`config.mk`:
```
export PLATFORM = ihp-sg13g2
export DESIGN_NAME = mem_bus_arbiter
export DESIGN_NICKNAME = d
export VERILOG_FILES = /design/src/rtl/mem_bus_arbiter.sv
export SDC_FILE = /design/constraint.sdc
export NUM_CORES = 1
export LEC_CHECK = 0
export ABC_AREA = 1
export BUFFER_PORTS_ARGS = -buffer_cell sg13g2_buf_2
export CAP_MARGIN = 40
export CELL_PAD_IN_SITES_DETAIL_PLACEMENT = 0
export CELL_PAD_IN_SITES_GLOBAL_PLACEMENT = 2
export CORE_AREA = 18 18 202 114
export CTS_BUF_LIST = sg13g2_buf_2
export DETAILED_ROUTE_END_ITERATION = 10
export DIE_AREA = 0 0 220 132
export GPL_TIMING_DRIVEN = 1
export PLACE_DENSITY = 0.95
export REMOVE_ABC_BUFFERS = 1
export SYNTH_ARGS = -nofsm -noshare
export SYNTH_HDL_FRONTEND = slang
export SYNTH_SLANG_ARGS = --single-unit
```
`constraint.sdc`:
```
create_clock -name clk -period 2.6 [get_ports clk]
set_clock_uncertainty 0.2 [all_clocks]
set_input_delay 0.39 -clock clk [delete_from_list [all_inputs] [get_ports clk]]
set_output_delay 0.39 -clock clk [all_outputs]
set_load 0.1 [all_outputs]
```
`src/rtl/mem_bus_arbiter.sv`:
```
// rtl/mem_bus_arbiter.sv - round-robin arbiter for one shared memory port with a hung-cycle watchdog
module mem_bus_arbiter #(
    parameter int NREQ    = 2,
    parameter int AW      = 18,
    parameter int DW      = 18,
    parameter int TIMEOUT = 64
) (
    input  logic               clk,
    input  logic               rst_n,
    input  logic [NREQ-1:0]    req_valid,
    input  logic [NREQ-1:0]    req_we,
    input  logic [NREQ*AW-1:0] req_addr,
    input  logic [NREQ*DW-1:0] req_wdata,
    output logic [NREQ-1:0]    req_ready,
    output logic [NREQ-1:0]    rsp_valid,
    output logic               rsp_err,
    output logic [DW-1:0]      rsp_rdata,
    output logic               mem_req,
    output logic               mem_we,
    output logic [AW-1:0]      mem_addr,
    output logic [DW-1:0]      mem_wdata,
    input  logic               mem_ack,
    input  logic [DW-1:0]      mem_rdata
);

    localparam int PW = (NREQ > 1) ? $clog2(NREQ) : 1;
    localparam int CW = (TIMEOUT > 0) ? $clog2(TIMEOUT + 1) : 1;
    localparam logic [CW-1:0] CNT_LAST = (TIMEOUT > 0) ? CW'(TIMEOUT - 1) : '0;
    localparam logic [PW-1:0] LAST_IDX = PW'(NREQ - 1);

    typedef enum logic {S_IDLE, S_BUSY} state_t;

    state_t          r_state;
    state_t          w_state_nxt;
    logic [PW-1:0]   r_ptr;
    logic [PW-1:0]   r_owner;
    logic [CW-1:0]   r_cnt;
    logic            r_mem_we;
    logic [AW-1:0]   r_mem_addr;
    logic [DW-1:0]   r_mem_wdata;
    logic [NREQ-1:0] r_rsp_valid;
    logic            r_rsp_err;
    logic [DW-1:0]   r_rsp_rdata;

    logic            w_found;
    logic [PW-1:0]   w_winner;
    logic            w_accept;
    logic            w_busy;
    logic            w_timeout;
    logic [NREQ-1:0] w_owner_oh;

    // Round-robin search: first valid requester at or after the pointer, wrapping
    always_comb begin
        w_found  = 1'b0;
        w_winner = '0;
        for (int k = 0; k < NREQ; k++) begin
            if (!w_found && req_valid[(int'(r_ptr) + k) % NREQ]) begin
                w_found  = 1'b1;
                w_winner = PW'((int'(r_ptr) + k) % NREQ);
            end
        end
    end

    assign w_busy     = (r_state == S_BUSY);
    assign w_accept   = (r_state == S_IDLE) && w_found;
    // Watchdog fires only when no ack arrives in the last allowed cycle; ack wins a tie
    assign w_timeout  = (TIMEOUT != 0) && w_busy && !mem_ack && (r_cnt == CNT_LAST);
    assign w_owner_oh = NREQ'(1) << r_owner;

    // Grant is gated by reset so it drops the instant reset is asserted
    assign req_ready  = (rst_n && w_accept) ? (NREQ'(1) << w_winner) : '0;

    assign mem_req    = w_busy;
    assign mem_we     = r_mem_we;
    assign mem_addr   = r_mem_addr;
    assign mem_wdata  = r_mem_wdata;
    assign rsp_valid  = r_rsp_valid;
    assign rsp_err    = r_rsp_err;
    assign rsp_rdata  = r_rsp_rdata;

    // State register
    always_ff @(posedge clk or negedge rst_n) begin
        if (!rst_n) begin
            r_state <= S_IDLE;
        end else begin
            r_state <= w_state_nxt;
        end
    end

    // Next state: accept moves to BUSY, ack or watchdog expiry returns to IDLE
    always_comb begin
        w_state_nxt = r_state;
        case (r_state)
            S_IDLE: if (w_accept) w_state_nxt = S_BUSY;
            S_BUSY: if (mem_ack || w_timeout) w_state_nxt = S_IDLE;
            default: w_state_nxt = S_IDLE;
        endcase
    end

    // Command capture, round-robin pointer, watchdog counter and one-cycle response
    always_ff @(posedge clk or negedge rst_n) begin
        if (!rst_n) begin
            r_ptr       <= '0;
            r_owner     <= '0;
            r_cnt       <= '0;
            r_mem_we    <= 1'b0;
            r_mem_addr  <= '0;
            r_mem_wdata <= '0;
            r_rsp_valid <= '0;
            r_rsp_err   <= 1'b0;
            r_rsp_rdata <= '0;
        end else begin
            r_rsp_valid <= '0;
            r_rsp_err   <= 1'b0;
            r_rsp_rdata <= '0;
            if (w_accept) begin
                r_owner     <= w_winner;
                r_ptr       <= (w_winner == LAST_IDX) ? '0 : w_winner + 1'b1;
                r_mem_we    <= req_we[w_winner];
                r_mem_addr  <= req_addr[w_winner * AW +: AW];
                r_mem_wdata <= req_wdata[w_winner * DW +: DW];
                r_cnt       <= '0;
            end
            if (w_busy) begin
                if (mem_ack) begin
                    r_rsp_valid <= w_owner_oh;
                    r_rsp_rdata <= r_mem_we ? '0 : mem_rdata;
                end else if (w_timeout) begin
                    r_rsp_valid <= w_owner_oh;
                    r_rsp_err   <= 1'b1;
                end else if (TIMEOUT != 0) begin
                    r_cnt <= r_cnt + 1'b1;
                end
            end
        end
    end

endmodule

```
==> reports/metrics.yaml, run 1 <==
setup_path:
  cp-start-kind: "flip-flop"
  cp.arrival_ps: 1370
  critPathRequiredTime_ps: 2010
  path_max_fanout: 8
  critPathKind: "reg2out"
  endpoint_kind: "primary output"
detailed_routing:
  first_iter_violations: 105
  drt-wirelength-per-cell_um: 26.6
  wl_metal4_um: 125
  metal3_length_mm: 6.37
  firstDrtPassIters: 4
  ant_nets: 0
  wl_mm: 13.7
  metal2_length_mm: 7.23
  drc: 0
  viasPerCell: 5.27
  vias: 2721
clock_network:
  cts_setup_buffers: 0
  cts.htree.levels: 4
  tritoncts: "done"
  cts-root-buf: "buf_2"
  clk_pin_slew_ps: 60
  clk_path_buf_depth: 2
  clkLatencyLatePin_ps: 320
  cts_buffers: 17
  numClockSinks: 68
cells_and_area:
  final_cell_mix: "175 x buf_2, 75 x nand2_1, 68 x dfrbpq_1"
  final_common_cell: "buf_2"
  nets: 603
  num_antenna_cells: 0
  syn_to_final_growth_pct: 42.1
  drive_gt1_share_pct: 35.1
  final_core_util_pct: 42.2
  fin_cells: 516
placement:
  post-place-cells: 462
  hpwl_mm: 11.2
  port-buffer-count: 157
  place_congestion: 0.560
timing:
  finalHoldViolations: 0
  grt_setup_unrepaired: "no"
  whs_ps: 42.3
  final_max_slew_viol_count: 0
  fmax_ghz: 0.511
  setup_viol: 0
  fin_crit_sh_pct: 75.3
  drv_fanout: 1
  relSlewSlack_pct: 81.7
  finalWorstPathRequiredPeriod_ps: 1960
  worstMarginPinSlew_ps: 458
synthesis:
  seq_area_frac_synth_pct: 64.7
  netlist_instances: 290
  synth_area_per_cell_sq_um: 17.7
  synth_cell_types: 19
  ys_ff_latch: 68
  synthesis.area_sq_um: 5150
  ys.warnings.count: 1
power_and_ir_drop:
  p_per_area_nw_per_um2: 533
  power_mw: 3.89
  ir_worst_vdd_uv: 5000
  p_leak_nw: 670
run_status:
  outcome: "complete, but fails checks"
  violations: "max-fanout violations"
global_route:
  grt_first_pass_wirelength_mm: 20.4
  grt_pass1_vias: 2992
  globalRouteTotalUtil_pct: 6.18
  antenna_found_initial: 0
  grt_max_degree: 17
  grt_overflow: 0
floorplan:
  die_h_um: 132
  num_rows: 25
  die_w_um: 220
  top_level_ports: 158
  dieArea_sq_um: 29000
  initial_core_util_pct: 29.7
  tap_cells: 0
  core_area_sq_um: 17300
run:
  max_cap_viol_count: 0
hold_path:
  hold_class: "in2reg"
critical path: stages, from the launching register on:
cell,delay [ps]
dfrbpq_1,220
inv_1,70
o21ai_1,200
nor2_2,130
inv_2,120
nor2_1,170
buf_16,140
report_power, final:
group	switching, mW	internal, mW
sequential	0.0979	1.81
clock	0.243	0.141
combinational	1.26	0.337
per-layer routing:
metal | track usage (%) | vias up | part of all wire, %
Metal2 | 14.5 | 1257 | 53
Metal3 | 10.6 | 36 | 46
Metal1 | - | 1428 | -
Metal5 | 0 | - | 0
Metal4 | 0 | 0 | 0.91
through the flow:
step	instance area [sq um]	setup TNS [ps]	setup slack [ps]
floorplan	5010	-546	-546
global placement	6680	0	827
detailed placement	6680	0	770
CTS	7180	0	606
global route	7310	0	481
finish	7310	0	642
cells by family after synthesis:
group | after synthesis | synth area share, %
AND/OR/NAND/NOR | 132 | 20.6
flip-flops | 68 | 64.7
AO/OA/AOI/OAI | 46 | 8.63
buffers and inverters | 44 | 6.00
synthesized netlist by cell type, drive strengths merged:
library cell  number  area [sq um]
nand3             24           218
dfrbpq            68          3330
nand4              1          10.9
a21oi              8          72.6
nor2b             20           181
nor3               3          27.2
a22oi             15           163
nand2             77           566
buf               14           138
or2                2          18.1
nor2               5          39.9
inv               30           171
o21ai             23           209
path summary, 6_finish.rpt:
check                              from             to  slack [ps]  cells after the start
min                        req_wdata[9]   mem_wdata[9]          40                      3
max                             mem_req   req_ready[0]         640                      6
max in group asynchronous         rst_n   rsp_rdata[8]        1260                      5
min in group asynchronous         rst_n  mem_wdata[14]          60                      1
max reg2reg                     mem_req   mem_addr[14]        1130                      7
min reg2reg                     r_owner   rsp_valid[0]          60                      1
flip-flops by register name (all words and copies together) (netlist names), 2 cells and up:
register,count
rsp_valid,2
r_cnt,7
mem_wdata,18
rsp_rdata,18
mem_addr,18
timing repair:
| item | CTS | global route |
|---|---|---|
| gates resized for setup | 0 | 0 |
| hold buffers | 17 | 8 |
| setup endpoints to repair | 0 | 0 |
| hold endpoints to repair | 17 | 8 |
final cells by class:
cell class                 count  area [sq um]
inverter                      30           171
multi-input combinational    178          1510
clock inverter                12          65.3
sequential                    68          3330
fill                        1086         10000
clock buffer                  17           154
timing repair buffer         211          2080
Note: power is estimated with default switching activity, not from simulation.
==> run 2: changes to the inputs <==
Settings changed: CORE_AREA 18 18 202 114 to 18 18 218 122, DIE_AREA 0 0 220 132 to 0 0 236 140, PLACE_DENSITY 0.95 to 0.86.
Clock period 2.6 ns to 1.8 ns, I/O delays scaled along.
==> run 2 against run 1 <==
Effect of this change: the run still ends with max-fanout violations unresolved; worst hold slack gained 3.8 ps; first-iteration DRC count increased by 62%; flip-flop and latch count unchanged; highest routed layer unchanged; wire length up 17%; critical path type is now reg2reg; clock power up 51%.
==> reports/metrics.yaml, run 2 (same netlist as run 1, synthesis figures left out) <==
run_status:
  outcome: "complete, but fails checks"
  violations: "max-fanout violations"
setup_path:
  r2r_slack_ps: 80
  timing.rr.start: "mem_req"
  rr_worst_depth: 7
  endpoint_kind: "flip-flop"
  critPathRequiredTime_ps: 1810
  cp.arrival_ps: 1730
  critPathKind: "reg2reg"
  path_max_fanout: 8
  cp-start-kind: "flip-flop"
  r2r_end: "mem_addr[9]"
power_and_ir_drop:
  ir_worst_vdd_uv: 20500
  comb_power_share_pct: 45.6
  p_switching_mw: 2.43
  seqPwrFrac_pct: 45.0
  p_per_area_nw_per_um2: 721
  p_leak_nw: 803
  p_int_mw: 3.71
  swShare_pct: 39.5
  clkPwrFrac_pct: 9.4
  power_mw: 6.14
clock_network:
  cts-root-buf: "buf_2"
  numClockSinks: 68
  cts_setup_buffers: 0
  clk_path_buf_depth: 2
  cts.htree.levels: 4
  tritoncts: "done"
  cts_buffers: 17
  clk_pin_slew_ps: 70
  clkLatencyLatePin_ps: 330
timing:
  finalWorstPathRequiredPeriod_ps: 1720
  layout_setup_ws_ps: 79.1
  fmax_ghz: 0.581
  worstMarginPinSlew_ps: 261
  drv_fanout: 1
  grt_setup_unrepaired: "yes"
  whs_ps: 46.1
  finalHoldViolations: 0
  setup_viol: 0
  fin_crit_sh_pct: 95.6
  relSlewSlack_pct: 89.6
  final_max_slew_viol_count: 0
placement:
  dp_slack_ps: 354
  place_congestion: 0.574
  place_area_sq_um: 6730
  hpwl_mm: 12.0
  port-buffer-count: 157
global_route:
  grt_max_degree: 17
  grt_overflow: 0
  grt_first_pass_wirelength_mm: 24.0
  globalRouteTotalUtil_pct: 6.48
  antenna_found_initial: 0
  grt_pass1_vias: 3393
hold_path:
  hp-start: "r_owner"
  hold_path_end: "rsp_valid[0]"
  whs_path_depth: 1
  hold_class: "reg2reg"
cells_and_area:
  final_common_cell: "buf_2"
  nets: 674
  syn_to_final_growth_pct: 65.4
  design_area_sq_um: 8510
  drive_gt1_share_pct: 31.7
  num_antenna_cells: 0
  final_cell_mix: "177 x buf_2, 95 x dlygate4sd3_1, 74 x nand2_1"
floorplan:
  num_rows: 27
  initial_core_util_pct: 25.2
  die_h_um: 140
  core_area_sq_um: 20400
  dieArea_sq_um: 33000
  tap_cells: 0
  top_level_ports: 158
  die_w_um: 236
detailed_routing:
  ant_nets: 0
  firstDrtPassIters: 4
  wl_mm: 16.1
  drt-wirelength-per-cell_um: 27.4
  vias: 3044
  viasPerCell: 5.19
  drc: 0
  first_iter_violations: 170
run:
  max_cap_viol_count: 0
## run 2: power groups by stage
stage	Clock (mW)	Combinational, mW	Sequential, mW
floorplan	0	0.350	4.14
global route	0.678	2.92	2.79
global placement	0	2.31	2.79
finish	0.578	2.80	2.76
CTS	0.608	2.78	2.76
detailed placement	0	2.32	2.80
## run 2: area by class of cell
cell class	instances	area, sq um
timing repair buffer	282	3270
sequential	68	3330
multi-input combinational	178	1510
clock buffer	17	154
fill	1274	11900
clock inverter	12	65.3
inverter	30	171
## run 2: through the flow
step	utilization, %	TNS [ps]	std cells
global placement	33.0	0	463
detailed placement	33.0	0	463
CTS	41.6	0	586
global route	41.8	-15.3	587
floorplan	-	-22760	276
finish	41.8	0	587
## run 2: worst max-delay path, stage by stage, from the launching register on
cell	delay [ps]
dfrbpq_1	240
inv_1	80
o21ai_1	90
buf_1	210
buf_1	220
a22oi_1	120
o21ai_1	60
dlygate4sd3_1	390
## run 2: what timing repair did
action / in CTS / in global routing
hold buffers: 94 / 1
hold endpoints to repair: 60 / 1
endpoints found under the setup margin: 0 / 12
resized for setup: 0 / 4
## run 2: how the worst max path moves through the flow
stage,from,to,depth (start not counted)
2_1_floorplan,mem_req,req_ready[0],5
3_3_place_gp,req_valid[0],mem_wdata[4],6
3_5_place_dp,req_valid[0],mem_we,6
4_1_cts,mem_req,req_ready[0],6
5_1_grt,mem_req,req_ready[0],6
6_report,mem_req,mem_addr[9],7
## run 2: per-layer routing
metal | wire, um | part of all wire [%] | global-route usage (%)
Metal4 | 171 | 1.1 | 0
Metal5 | 0 | 0 | 0
Metal3 | 7300 | 45 | 10.8
Metal2 | 8630 | 54 | 15.7
